**src/rtl/fifo_pack_reader.sv**
```systemverilog
// fifo_pack_reader: drains a sync_fifo (1-cycle read latency, sticky eof).
// It packs RATIO narrow words into one wide word on a valid/ready output.
// On eof any partial word is flushed with a keep mask and last=1, then done rises.
module fifo_pack_reader #(
  parameter int WIDTH = 8,
  parameter int RATIO = 4,
  parameter int CNT_W = 32
) (
  input  logic                     clk,
  input  logic                     rst,
  output logic                     fifo_r_en,
  input  logic [WIDTH-1:0]         fifo_data,
  input  logic                     fifo_valid,
  input  logic                     fifo_empty,
  input  logic                     fifo_eof,
  output logic [WIDTH*RATIO-1:0]   out_data,
  output logic [RATIO-1:0]         out_keep,
  output logic                     out_last,
  output logic                     out_valid,
  input  logic                     out_ready,
  output logic                     done,
  output logic                     err,
  output logic [CNT_W-1:0]         word_count
);

  localparam int              IDX_W    = $clog2(RATIO + 1);
  localparam logic [IDX_W-1:0] IDX_FULL = IDX_W'(RATIO);

  typedef enum logic [1:0] {ST_FILL, ST_FLUSH, ST_DONE} state_t;

  state_t                         state;
  state_t                         state_nxt;
  logic [RATIO-1:0][WIDTH-1:0]    acc;
  logic [IDX_W-1:0]               idx;
  logic                           inflight;

  logic                           full;
  logic                           out_free;
  logic                           accept;
  logic                           capture;
  logic                           bad_valid;
  logic                           transfer;
  logic                           flush_load;
  logic [RATIO-1:0]               part_keep;

  // State register.
  always_ff @(posedge clk or posedge rst) begin
    // NOTE: sequential state uses non-blocking assignments so every register
    // samples the pre-edge values, independent of statement order.
    if (rst) state <= ST_FILL;
    else     state <= state_nxt;
  end

  // Next-state logic: leave FILL only once nothing is in flight and the
  // accumulator is not full (a full accumulator transfers first).
  always_comb begin
    // NOTE: default assignment first so no path leaves state_nxt unassigned,
    // which would otherwise infer a latch.
    state_nxt = state;
    case (state)
      ST_FILL:  if (fifo_eof && !inflight && !fifo_valid && !full) state_nxt = ST_FLUSH;
      ST_FLUSH: if ((idx == '0) || out_free) state_nxt = ST_DONE;
      ST_DONE:  state_nxt = ST_DONE;
      default:  state_nxt = ST_FILL;
    endcase
  end

  // Output/strobe logic: pop credit, capture, transfer and flush decisions.
  always_comb begin
    full      = (idx == IDX_FULL);
    out_free  = !out_valid || out_ready;
    accept    = out_valid && out_ready;
    // A pop is issued only while the held plus in-flight words leave room.
    fifo_r_en = !rst && (state == ST_FILL) && !fifo_empty && !fifo_eof &&
                (({1'b0, idx} + (IDX_W+1)'(inflight)) < (IDX_W+1)'(RATIO));
    capture    = fifo_valid && inflight && !full;
    bad_valid  = fifo_valid && (!inflight || full);
    transfer   = full && out_free;
    flush_load = (state == ST_FLUSH) && (idx != '0) && out_free;
    part_keep  = '0;
    for (int i = 0; i < RATIO; i++) begin
      part_keep[i] = (IDX_W'(i) < idx);
    end
  end

  // Datapath: accumulator, output register, status flags and word counter.
  always_ff @(posedge clk or posedge rst) begin
    if (rst) begin
      inflight   <= 1'b0;
      idx        <= '0;
      // NOTE: acc is reset too, so a flushed partial word carries zeros in
      // its unused slots even right after reset.
      acc        <= '0;
      out_data   <= '0;
      out_keep   <= '0;
      out_last   <= 1'b0;
      out_valid  <= 1'b0;
      done       <= 1'b0;
      err        <= 1'b0;
      word_count <= '0;
    end else begin
      inflight <= fifo_r_en;

      if (bad_valid) err <= 1'b1;
      if (accept)    word_count <= word_count + CNT_W'(1);

      if (transfer || flush_load) begin
        out_data  <= acc;
        out_keep  <= transfer ? '1 : part_keep;
        out_last  <= flush_load;
        out_valid <= 1'b1;
        idx       <= '0;
        acc       <= '0;
      end else begin
        if (accept) out_valid <= 1'b0;
        if (capture) begin
          for (int i = 0; i < RATIO; i++) begin
            if (idx == IDX_W'(i)) acc[i] <= fifo_data;
          end
          idx <= idx + IDX_W'(1);
        end
      end

      if ((state == ST_DONE) && !out_valid) done <= 1'b1;
    end
  end

endmodule

```
**config.mk**
```make
export PLATFORM = asap7
export DESIGN_NAME = fifo_pack_reader
export DESIGN_NICKNAME = d
export VERILOG_FILES = /design/src/rtl/fifo_pack_reader.sv
export SDC_FILE = /design/constraint.sdc
export NUM_CORES = 1
export LEC_CHECK = 0
export ABC_AREA = 1
export ABC_CLOCK_PERIOD_IN_PS = 380
export BUFFER_PORTS_ARGS = -buffer_cell BUFx2_ASAP7_75t_R
export CAP_MARGIN = 25
export CORE_UTILIZATION = 45
export CORNER = BC
export CTS_CLUSTER_DIAMETER = 25
export DETAILED_ROUTE_END_ITERATION = 16
export HOLD_SLACK_MARGIN = 6.0
export PLACE_DENSITY = 0.78
export SLEW_MARGIN = 20
export SYNTH_ARGS = -nofsm -noshare
export SYNTH_HDL_FRONTEND = slang
export SYNTH_SLANG_ARGS = --single-unit
```
**constraint.sdc**
```tcl
# times in ps, capacitances in fF
create_clock -name clk -period 380 [get_ports clk]
set_input_delay 57 -clock clk [delete_from_list [all_inputs] [get_ports clk]]
set_output_delay 57 -clock clk [all_outputs]
set_load 5 [all_outputs]
```
Word-level counts from Yosys, hierarchy flattened
Index checks and enable logic that the tools add are counted.
Cells by class
  add/sub/neg operators: 3
  magnitude comparators: 5
  equality and inequality tests: 8
  mux-type cells: 14
  reductions and logical operators: 40
Operator list (number)
  $mux W32: 2
  $add A32 B1 Y32 const B: 1
  $mux W8: 4
  $logic_and A1 B1 Y1: 15
  $reduce_bool A2 Y1: 6
  $reduce_and A2 Y1: 5
  $logic_not A1 Y1: 7
  $eq A3 B2 Y1 const B: 2
  $lt A1 B3 Y1 const A: 2
  $lt A2 B3 Y1 const A: 2
  $mux W3: 2
  $pmux W2 S3: 1
  $add A3 B1 Y4: 1
  $logic_or A1 B1 Y1: 4
  $lt A4 B3 Y1 const B: 1
  $mux W2: 2
  $mux W4: 1
  $ne A2 B2 Y1 const B: 2
  $add A3 B1 Y3 const B: 1
  $eq A3 B1 Y1 const B: 1
  $eq A3 B3 Y1 const B: 1
  $logic_not A3 Y1: 1
  $reduce_bool A3 Y1: 1
  $eq A2 B1 Y1 const B: 1
  other kinds (3): 4
Word-level totals
  register bits after elaboration: 110
  input port bits: 14
  output and inout port bits: 73
  logic and storage cells: 84

Logic depth before layout (Yosys ltp)
Gate-level depths: netlist of run 1.
  depth in word-level cells: 6
  depth in mapped cells: 9
  mapped depth without buffers: 8

Least setup slack after synthesis of run 1
No wires, ideal clock.
  path kind: input to output
  start: input port rst
  end: output port fifo_r_en
  arrival: 367.5 ps
  required time: 323.0 ps
  path slack: -44.5 ps
  cell stages on the path: 2
  path buffers: 0
  cells stage by stage: INVx1 AND5x1
Between the ends
  cells in the longest elaborated chain, start to end: 5
Ends and longest elaborated chain
  start: declaration: line 10  | input logic rst,
  $logic_not A1 Y1 (no line)
  $logic_and A1 B1 Y1 (4 in series): line 74  | fifo_r_en = !rst && (state == ST_FILL) && !fifo_empty && !fifo_eof &&
  end: declaration: line 11  | output logic fifo_r_en,
Every way passes these cells.

Worst setup path after layout of run 1
  start: register idx[0]
  end: register acc[22] (netlist bit)
Between the ends
  cells in the longest elaborated chain, start to end: 6
  elaborated cells on any way between the ends: 13
  those cells by class: 2 x eq/ne; 1 x mux; 10 x reduce/logical
Ends and longest elaborated chain
  start: declaration: line 34  | logic [IDX_W-1:0] idx;
  start signal: assignment: line 120  | idx <= idx + IDX_W'(1);
  $reduce_bool A3 Y1: line 79  | flush_load = (state == ST_FLUSH) && (idx != '0) && out_free;
  $logic_and A1 B1 Y1 (2 in series): line 79
  $logic_or A1 B1 Y1: line 107  | if (transfer || flush_load) begin
  $reduce_bool A2 Y1 (no line)
  $reduce_and A2 Y1 (no line)
  end signal: indexed assignment: line 118  | if (idx == IDX_W'(i)) acc[i] <= fifo_data;
  end: declaration: line 33  | logic [RATIO-1:0][WIDTH-1:0] acc;
Several ways; a longest one is shown, not always the timed one.
A chain may end at the register's enable or synchronous reset.

==> results of run 1 <==
-- power groups by stage --
stage,logic [µW],clock network (µW),registers [µW]
floorplan,46.4,0,291
global placement,58.8,0,291
detailed placement,59.1,0,291
CTS,59.2,263,282
global route,62.7,275,282
finish,59.2,259,282
-- metal layers --
metal	GRT usage, %	up-vias	wire length [µm]
M7	0	-	0
M6	0	0	0
M5	1.80	0	39
M4	2.48	49	148
M3	15.7	304	776
M2	17.8	3003	569
M1	-	2103	-
-- flip-flops by register name (all words and copies together), names as in the netlist --
name,cells
word_count,32
err,1
out_data,32
inflight,1
out_keep,4
out_last,1
idx,3
done,1
state,2
acc,32
out_valid,1
-- worst paths after layout --
path,to,cells after the start
hold reg to reg,out_keep[0],1
hold / removal,err,2
min in group asynchronous,word_count[24],3
setup / recovery,acc[22],7
setup reg to reg,acc[22],7
max in group asynchronous,out_data[11],3
-- metrics by stage --
stage	cells	util (%)	hold slack [ps]
2_1_floorplan	712	-	36.0
4_1_cts	906	52.9	15.3
3_5_place_dp	890	51.8	37.6
6_report	906	52.9	17.3
3_3_place_gp	890	51.8	37.3
5_1_grt	906	52.9	14.1
-- worst register-to-register path, delay by kind of cell, from the launching register on --
| family | cells | stage delay [ps] |
|---|---|---|
| buffers and inverters | 1 | 39 |
| AND/OR/NAND/NOR | 4 | 105 |
| flip-flops | 1 | 70 |
| AO/OA/AOI/OAI | 2 | 51 |
-- synth_stat cells --
library cell / count / area, µm²
AND2x2: 11 / 0.962
AND2x4: 3 / 0.437
AND3x1: 12 / 1.05
AND5x1: 2 / 0.233
AO21x1: 35 / 3.06
AO22x1: 1 / 0.131
AO32x1: 1 / 0.117
AOI21x1: 18 / 2.10
AOI22x1: 2 / 0.292
BUFx12f: 5 / 1.31
BUFx2: 2 / 0.146
BUFx3: 4 / 0.350
BUFx4f: 2 / 0.233
BUFx6f: 2 / 0.292
DFFASRHQNx1: 110 / 41.7
INVx1: 133 / 5.82
INVx3: 1 / 0.0729
NAND2x1: 49 / 4.29
NAND2x2: 8 / 1.17
NAND3x1: 29 / 4.65
NOR2x1: 103 / 9.01
NOR2x2: 1 / 0.146
NOR3x1: 3 / 0.481
OA21x2: 4 / 0.408
OAI21x1: 36 / 4.20
OAI22x1: 1 / 0.146
OR2x2: 2 / 0.175
OR4x1: 1 / 0.102
OR5x1: 1 / 0.117
TIEHIx1: 1 / 0.0437
XOR2x2: 20 / 3.21
-- cell families after synthesis --
group           count (synthesis)  synth area share, %
simple gates                  225                 26.4
buf+inv                       149                 9.51
other cells                     1               0.0506
compound gates                 98                 12.1
flops                         110                 48.2
xor+xnor                       20                 3.71
-- layout make-up --
| type | count | share of cell area [%] |
|---|---|---|
| clock buffers | 11 | 1.37 |
| clock inverters | 5 | 0.724 |
| inverters | 134 | 5.86 |
| multi-input cells | 343 | 36.2 |
| flip-flops and latches | 110 | 41.4 |
| well taps | 102 | 2.95 |
| tie cells | 110 | 4.78 |
| repair buffers | 91 | 6.71 |
==> impl_metrics.csv, run 1 <==
group,metric,value,unit
status,status,"complete, no violations",
detailed_routing,wl,1.53,mm
cells_and_area,final_area,101,µm²
floorplanning,ios,87,
place,io_buffers,86,
power_and_ir_drop,total_power,600,µW
clock_network,cts_resized,0,
setup_path,cp-end-kind,"flop",
power_and_ir_drop,peakVddDrop,2.51,mV
synthesis,ys_types,31,
floorplanning,rows,51,
detailed_routing,wl_per_cell,1.69,µm
synthesis,avgSynthCellArea,0.143,µm²
sta,maxSlewHeadroom,34.4,%
global_route,grt_max_degree,111,
setup_path,reg2reg_from,"idx[0]",
setup_path,cp_top_family,"simple AND/OR/NAND/NOR gates",
detailed_routing,via_count,5459,
global_route,grt_pass1_wl,2.49,mm
setup_path,critPathKind,"flop to flop",
place,dp_hpwl,1.18,mm
min_path,worstHoldStart,"fifo_valid",
cells_and_area,layout_common_cells,"132 x INVx1, 110 x DFFASRHQNx1, 110 x TIEHIx1",
clock_network,numClockSinks,110,
global_route,grt-ovfl-total,0,
sta,tightestPinTransition,210,ps
cells_and_area,fillers,969,
setup_path,worstPathCellList,"NAND2x2 -> NOR2x2 -> OAI21x1 -> NAND2x2 -> BUFx3 -> AND2x4 -> OAI21x1",
sta,final_hold_viol_count,0,
power_and_ir_drop,intPower,396,µW
clock_network,clk_pin_slew_worst_paths,25,ps
cells_and_area,drive_gt1_share,19.7,%
floorplanning,die_area,252,µm²
clock_network,cts_setup_buffers,0,
power_and_ir_drop,sw_frac_of_total,33.9,%
run,drv_cap,0,
sta,fmax,3580,MHz
floorplanning,fp.coreArea,190,µm²
detailed_routing,firstDrtPassIters,4,
setup_path,crit_arrival,316,ps
cells_and_area,final_common_cell,"INVx1",
cells_and_area,multi_input_area,36.5,µm²
setup_path,cp.buffers_inverters,1,
sta,slew_violations,0,
sta,setup_viol,0,
setup_path,cp-start-kind,"flop",
cells_and_area,insertedDiodeCount,0,
global_route,grt_pass1_vias,5171,
synthesis,netlist_instances,603,
min_path,holdCritPathClass,"input port to flop",
place,post-place-ws,107,ps
cells_and_area,nets,813,
sta,finalClockSkew,4.77,ps
sta,rsz0062_at_grt,"no",
power_and_ir_drop,p_seq_share,47.0,%
power_and_ir_drop,power_frac_clock,43.1,%
setup_path,critPathLaunch,"idx[0]",
floorplanning,die_x,15.9,µm
detailed_routing,detail-route-antenna-nets,0,
synthesis,synth.cell_area,86.4,µm²
setup_path,crit_fanout,21,
power_and_ir_drop,p_sw,204,µW
place,postPlaceCellArea,98.6,µm²
setup_path,crit_slowest_cell,"DFFASRHQNx1",
synthesis,ys_seq_area_share,48.2,%
sta,post-route-period-util,73.6,%
power_and_ir_drop,power.leakage,0.0487,µW
cells_and_area,area_delta_synth_final,16.5,%
setup_path,rrSetupSlack,100,ps
cells_and_area,ff_latch_area,41.7,µm²
clock_network,clk_latency,51,ps
sta,fin_setup_tns,0,ps
synthesis,yosysWarnings,1,
detailed_routing,drcViolationCount,0,
detailed_routing,viasPerCell,6.03,
clock_network,cts-htree-levels,3,
clock_network,cts_buffers,9,
clock_network,holdBufCountCts,0,
floorplanning,start_util,45.4,%
setup_path,cp_slowest_stage_delay,70,ps
sta,fin_ws,100,ps
clock_network,clockBufferDepth,2,
synthesis,synth_seq_cells,110,
power_and_ir_drop,p_per_area,5960,mW/mm²
global_route,grt_usage,7.72,%
detailed_routing,drt-initial-drc-count,99,
sta,finalCriticalPeriod,280,ps
clock_network,cts_root_buf,"BUFx4",
power_and_ir_drop,power_frac_comb,9.9,%
clock_network,cts_tree,"built",
setup_path,required,417,ps
floorplanning,dieHeight,15.9,µm
place,place_congestion,0.575,
Note: power is estimated with default switching activity, not from simulation.
==> run 2, diff against run 1 <==
Settings changed: ABC_AREA 1 to 0, ABC_CLOCK_PERIOD_IN_PS 380 to 240.
Clock period 380 ps to 240 ps, I/O delays scaled along.
==> run 2 against run 1 <==
Effect of this change: flip-flop and latch count stayed put; clock skew down 0.21 ps; die area down 7.1%; worst hold slack got worse by 8.2 ps; via count up 2.7%; core utilization grew 2.3 points; final cell count down 8.8%.
==> impl_metrics.csv, run 2 <==
group,metric,value,unit
synthesis,synth_top_area_share,52.5,%
sta,finalCriticalPeriod,231,ps
sta,fin_ws,8.77,ps
cells_and_area,final_common_cell,"INVx1",
detailed_routing,wl,1.57,mm
sta,fmax,4320,MHz
sta,maxSlewHeadroom,64.9,%
sta,tightestPinTransition,112,ps
min_path,holdCritPathClass,"input port to flop",
synthesis,synth_commonest_cells,"117 x INVx1, 110 x DFFASRHQNx1, 37 x NAND2x1, 37 x OA21x2, 33 x OA211x2",
cells_and_area,area_delta_synth_final,19.2,%
cells_and_area,nets,739,
setup_path,crit_arrival,195,ps
sta,final_hold_viol_count,0,
place,post-place-ws,31.5,ps
clock_network,numClockSinks,110,
detailed_routing,via_count,5606,
global_route,grt.m3_usage,16.1,%
detailed_routing,viasPerCell,6.79,
sta,post-route-period-util,96.3,%
run,drv_cap,0,
detailed_routing,drt-initial-drc-count,260,
setup_path,rrSetupSlack,27,ps
setup_path,required,204,ps
power_and_ir_drop,p_per_area,31200,mW/mm²
detailed_routing,detail-route-antenna-nets,0,
floorplanning,rows,48,
synthesis,synthArstFlopShare,100,%
synthesis,ys_seq_area_share,52.5,%
cells_and_area,fillers,861,
global_route,grt_pass1_wl,2.49,mm
synthesis,ys.flop_type,"DFFASRHQNx1",
synthesis,synth.cell_area,79.5,µm²
clock_network,cts-htree-levels,3,
global_route,grt_pass1_vias,5070,
sta,slew_violations,0,
clock_network,clockBufferDepth,2,
global_route,grt_max_degree,39,
sta,setup_viol,0,
cells_and_area,layout_common_cells,"115 x INVx1, 110 x DFFASRHQNx1, 110 x TIEHIx1",
sta,fin_setup_tns,0,ps
clock_network,clk_latency,51,ps
setup_path,critPathKind,"flop to output pin",
global_route,grt-ovfl-total,0,
synthesis,netlist_top_cells_area,"DFFASRHQNx1 52%, INVx1 6.4%, AO221x1 5.9%",
synthesis,netlist_instances,525,
global_route,use_m4,2.82,%
floorplanning,dieHeight,15.3,µm
global_route,busiest_layer,"M2",
floorplanning,ios,87,
cells_and_area,insertedDiodeCount,0,
clock_network,cts_root_buf,"BUFx4",
detailed_routing,firstDrtPassIters,4,
cells_and_area,drive_gt1_share,33.3,%
sta,finalClockSkew,4.56,ps
cells_and_area,finish.utilization,55.3,%
global_route,gr-usage-m2,19.7,%
global_route,grt_usage,8.29,%
synthesis,avgSynthCellArea,0.151,µm²
synthesis,yosysWarnings,1,
detailed_routing,drcViolationCount,0,
setup_path,cp-start-kind,"flop",
clock_network,cts_tree,"built",
cells_and_area,fin_cells,826,
detailed_routing,wl_per_cell,1.90,µm
setup_path,worstPathCellList,"INVx2 -> OR4x1 -> INVx1 -> AND4x1 -> BUFx2",
setup_path,crit_fanout,7,
setup_path,cp_slowest_stage_delay,49,ps
status,status,"complete, no violations",
power_and_ir_drop,power.leakage,0.0436,µW
synthesis,post-synth-top-count-cell,"INVx1",
synthesis,synth_seq_cells,110,
setup_path,cp-end-kind,"output pin",
clock_network,clk_pin_slew_worst_paths,23,ps
place,dp_hpwl,1.16,mm
synthesis,ys_types,28,
clock_network,cts_buffers,9,
cells_and_area,reg.largest.list,"acc (32), out_data (32), word_count (32)",
floorplanning,start_util,46.4,%
synthesis,synth_area_leader_cell,"DFFASRHQNx1",
power_and_ir_drop,peakVddDrop,6.48,mV
setup_path,crit_slowest_cell,"DFFASRHQNx1",
place,dp_cells,799,
floorplanning,fp.coreArea,171,µm²
floorplanning,die_x,15.3,µm
floorplanning,die_area,234,µm²
sta,rsz0062_at_grt,"no",
place,io_buffers,86,
place,place_congestion,0.597,
run 2: final timing paths:
kind,to,cells past startpoint,startpoint
worst max-delay path,fifo_r_en,5,idx[2]
worst min register to register,out_keep[0],1,out_keep[0]
worst min-delay path,inflight,4,fifo_empty
worst max register to register,word_count[14],4,word_count[1]
min in group asynchronous,err,3,rst
max in group asynchronous,word_count[30],4,rst
run 2: stage by stage:
stage	instance area, µm²	hold WS, ps	power (µW)
finish	94.7	9.13	2950
global placement	92.0	37.3	2530
global route	94.7	6.66	3040
floorplan	84.2	36.0	2290
CTS	94.4	6.23	2950
detailed placement	92.0	37.7	2550
run 2: kinds of logic (layout without fill, tap and decap cells):
group / Yosys count / after routing / share of synthesized area [%]
buffers and inverters: 150 / 246 / 10.1
AND/OR/NAND/NOR: 119 / 119 / 14.2
AO/OA/AOI/OAI: 117 / 117 / 17.5
other: 1 / 110 / 0.0550
XOR/XNOR: 28 / 28 / 5.69
flip-flops: 110 / 110 / 52.5
run 2: final cells by class:
| type | instances | area, µm² | share of cell area [%] |
|---|---|---|---|
| clock inverter | 3 | 0.262 | 0.277 |
| sequential | 110 | 41.7 | 44.0 |
| clock buffer | 13 | 1.69 | 1.79 |
| timing repair buffer | 113 | 8.60 | 9.08 |
| multi-input combinational | 264 | 29.7 | 31.4 |
| inverter | 117 | 5.15 | 5.43 |
| tap | 96 | 2.80 | 2.95 |
| tie | 110 | 4.81 | 5.08 |
run 2: layer usage:
| metal | up-vias | share of wire, % | wire length [µm] |
|---|---|---|---|
| M7 | - | 0 | 0 |
| M6 | 0 | 0 | 0 |
| M5 | 0 | 3.4 | 53 |
| M4 | 63 | 12 | 188 |
| M3 | 434 | 49 | 762 |
| M2 | 3070 | 36 | 565 |
| M1 | 2039 | - | - |
run 2: worst max-delay path: cells and delay by family (launching register included):
family	cells	cell delay [ps]
buf+inv	3	43
flops	1	49
simple gates	2	51
run 2: what timing repair did:
item,in CTS,in global routing
gates resized for setup,1,0
pin swaps,0,0
setup buffers,0,1
hold buffers,6,4
hold endpoints to repair,20,12
gates cloned,0,0
endpoints found under the setup margin,1,1
run 2: power by group:
| group | leakage (µW) | total [µW] | switching [µW] | internal, µW |
|---|---|---|---|---|
| clock network | 0.00161 | 417 | 229 | 188 |
| logic | 0.0293 | 1350 | 728 | 623 |
| registers | 0.0127 | 1180 | 177 | 1010 |
| total | 0.0436 | 2950 | 1130 | 1820 |
==> run 3, diff against run 2 <==
Settings changed: HOLD_SLACK_MARGIN 6.0 to 10.0.
==> run 3 against run 2 <==
Effect of this change: clock-buffer cell count unchanged; global-route usage about the same; combinational power barely moved; first-iteration DRC count up 3.8%; non-clock buffer count is 4 higher; register-to-register slack worse by 2 ps; clock skew about the same; final cell count up 0.48%; core utilization up 0.17 points; critical endpoint unchanged; largest power group unchanged; highest routed layer unchanged.
==> impl_metrics.csv, run 3 (synthesis results as in run 2) <==
group,metric,value,unit
place,dp_hpwl,1.16,mm
place,place_congestion,0.597,
floorplanning,ios,87,
clock_network,clk_pin_slew_worst_paths,23,ps
setup_path,reg2reg_from,"word_count[1]",
power_and_ir_drop,p_seq_share,40.1,%
power_and_ir_drop,sw_frac_of_total,38.3,%
setup_path,crit_fanout,7,
global_route,grt_usage,8.33,%
detailed_routing,firstDrtPassIters,5,
detailed_routing,viasPerCell,6.74,
clock_network,cts_buffers,9,
sta,slew_violations,0,
setup_path,r2r-end,"word_count[14]",
cells_and_area,final_common_cell,"INVx1",
cells_and_area,layout_common_cells,"115 x INVx1, 110 x DFFASRHQNx1, 110 x TIEHIx1",
global_route,grt-ovfl-total,0,
setup_path,worstPathCellList,"INVx2 -> OR4x1 -> INVx1 -> AND4x1 -> BUFx2",
setup_path,crit_slowest_cell,"DFFASRHQNx1",
global_route,grt_max_degree,39,
place,io_buffers,86,
clock_network,cts-htree-levels,3,
floorplanning,die_area,234,µm²
setup_path,cp-end-kind,"output pin",
cells_and_area,finish.utilization,55.4,%
clock_network,clockBufferDepth,2,
setup_path,cp_top_family,"simple AND/OR/NAND/NOR gates",
power_and_ir_drop,intPower,1820,µW
clock_network,numClockSinks,110,
detailed_routing,wl_per_cell,1.89,µm
cells_and_area,insertedDiodeCount,0,
sta,finalClockSkew,4.58,ps
sta,maxSlewHeadroom,66.3,%
sta,fmax,4340,MHz
setup_path,crit_arrival,195,ps
clock_network,cts_tree,"built",
clock_network,clk_latency,51,ps
floorplanning,fp.coreArea,171,µm²
floorplanning,dieHeight,15.3,µm
detailed_routing,drcViolationCount,0,
sta,fin_setup_tns,0,ps
cells_and_area,ff_latch_area,41.7,µm²
power_and_ir_drop,power.leakage,0.0438,µW
global_route,grt_pass1_vias,5138,
sta,rsz0062_at_grt,"no",
setup_path,cp.buffers_inverters,3,
setup_path,cp-start-kind,"flop",
sta,setup_viol,0,
cells_and_area,final_area,95.0,µm²
power_and_ir_drop,peakVddDrop,6.45,mV
status,status,"complete, no violations",
sta,tightestPinTransition,108,ps
cells_and_area,multi_input_area,29.7,µm²
sta,final_hold_viol_count,0,
power_and_ir_drop,p_per_area,31100,mW/mm²
power_and_ir_drop,power_frac_comb,45.8,%
detailed_routing,via_count,5596,
min_path,holdCritPathClass,"input port to async pin",
cells_and_area,fillers,857,
clock_network,cts_root_buf,"BUFx4",
setup_path,cp_slowest_stage_delay,49,ps
detailed_routing,routed-wl-m4,199,µm
setup_path,critPathKind,"flop to output pin",
detailed_routing,detail-route-antenna-nets,0,
setup_path,critPathCapture,"fifo_r_en",
sta,finalCriticalPeriod,231,ps
setup_path,cp.depth,5,
setup_path,required,204,ps
detailed_routing,dr.max_layer_used,"M5",
cells_and_area,area_delta_synth_final,19.6,%
place,postPlaceCellArea,92.0,µm²
setup_path,rrSetupSlack,26,ps
sta,post-route-period-util,96.0,%
floorplanning,start_util,46.4,%
power_and_ir_drop,power_frac_clock,14.1,%
floorplanning,rows,48,
cells_and_area,nets,743,
global_route,grt_pass1_wl,2.51,mm
run,drv_cap,0,
cells_and_area,drive_gt1_share,33.7,%
power_and_ir_drop,p_sw,1130,µW
detailed_routing,wl,1.57,mm
setup_path,ff2ff_path_depth,4,
detailed_routing,m3WireLength,759,µm
setup_path,critPathLaunch,"idx[2]",
detailed_routing,wl_m2,553,µm
detailed_routing,drt-initial-drc-count,270,
floorplanning,die_x,15.3,µm
cells_and_area,reg.largest.list,"acc (32), out_data (32), word_count (32)",
[run 3: cell types whose count changed in the layout (fill, tap and decap cells not counted)]
cell and change:
BUFx2 +4
[run 3: tightest hold or removal path, cell delays in order]
cell	delay [ps]
BUFx2	10
BUFx2	13
INVx2	34
[run 3: how the worst min path moves through the flow]
stage               slack [ps]        start     endpoint  cells after the start
global placement            37  out_keep[0]  out_keep[0]                      1
CTS                         11     fifo_eof     state[0]                      3
global route                15          rst          err                      3
finish                      12          rst          err                      3
detailed placement          38  out_keep[0]  out_keep[0]                      1
floorplan                   36  out_keep[0]  out_keep[0]                      1
[run 3: area by class of cell]
cell class	count	area share, %
inverters	117	5.42
well taps	96	2.95
flip-flops and latches	110	43.9
tie cells	110	5.06
repair buffers	117	9.36
multi-input cells	264	31.3
clock inverters	3	0.276
clock buffers	13	1.78
[run 3: repair_timing]
| item | in CTS | in global routing |
|---|---|---|
| hold endpoints to repair | 61 | 1 |
| setup buffers | 0 | 1 |
| resized for setup | 1 | 0 |
| endpoints found under the setup margin | 1 | 1 |
| hold buffers | 13 | 1 |
[run 3: layer usage]
layer	vias to the layer above	GRT usage, %
M1	2047	-
M2	3022	19.7
M3	460	16.2
M4	67	2.77
M5	0	2.35
M6	0	0
M7	-	0
[run 3: power by group through the flow]
stage / Combinational [µW] / Clock (µW) / Sequential [µW]
5_1_grt: 1410 / 438 / 1200
3_3_place_gp: 1330 / 0 / 1200
6_report: 1350 / 416 / 1180
4_1_cts: 1350 / 420 / 1180
3_5_place_dp: 1340 / 0 / 1200
2_1_floorplan: 1120 / 0 / 1180
[run 3: stage by stage]
step	setup WS [ps]	instances	power [µW]	hold slack, ps
floorplan	0.976	634	2290	36.0
global placement	35.4	799	2530	37.3
detailed placement	31.5	799	2550	37.7
CTS	2.47	828	2960	10.8
global route	0.525	830	3040	14.8
finish	9.48	830	2950	12.3
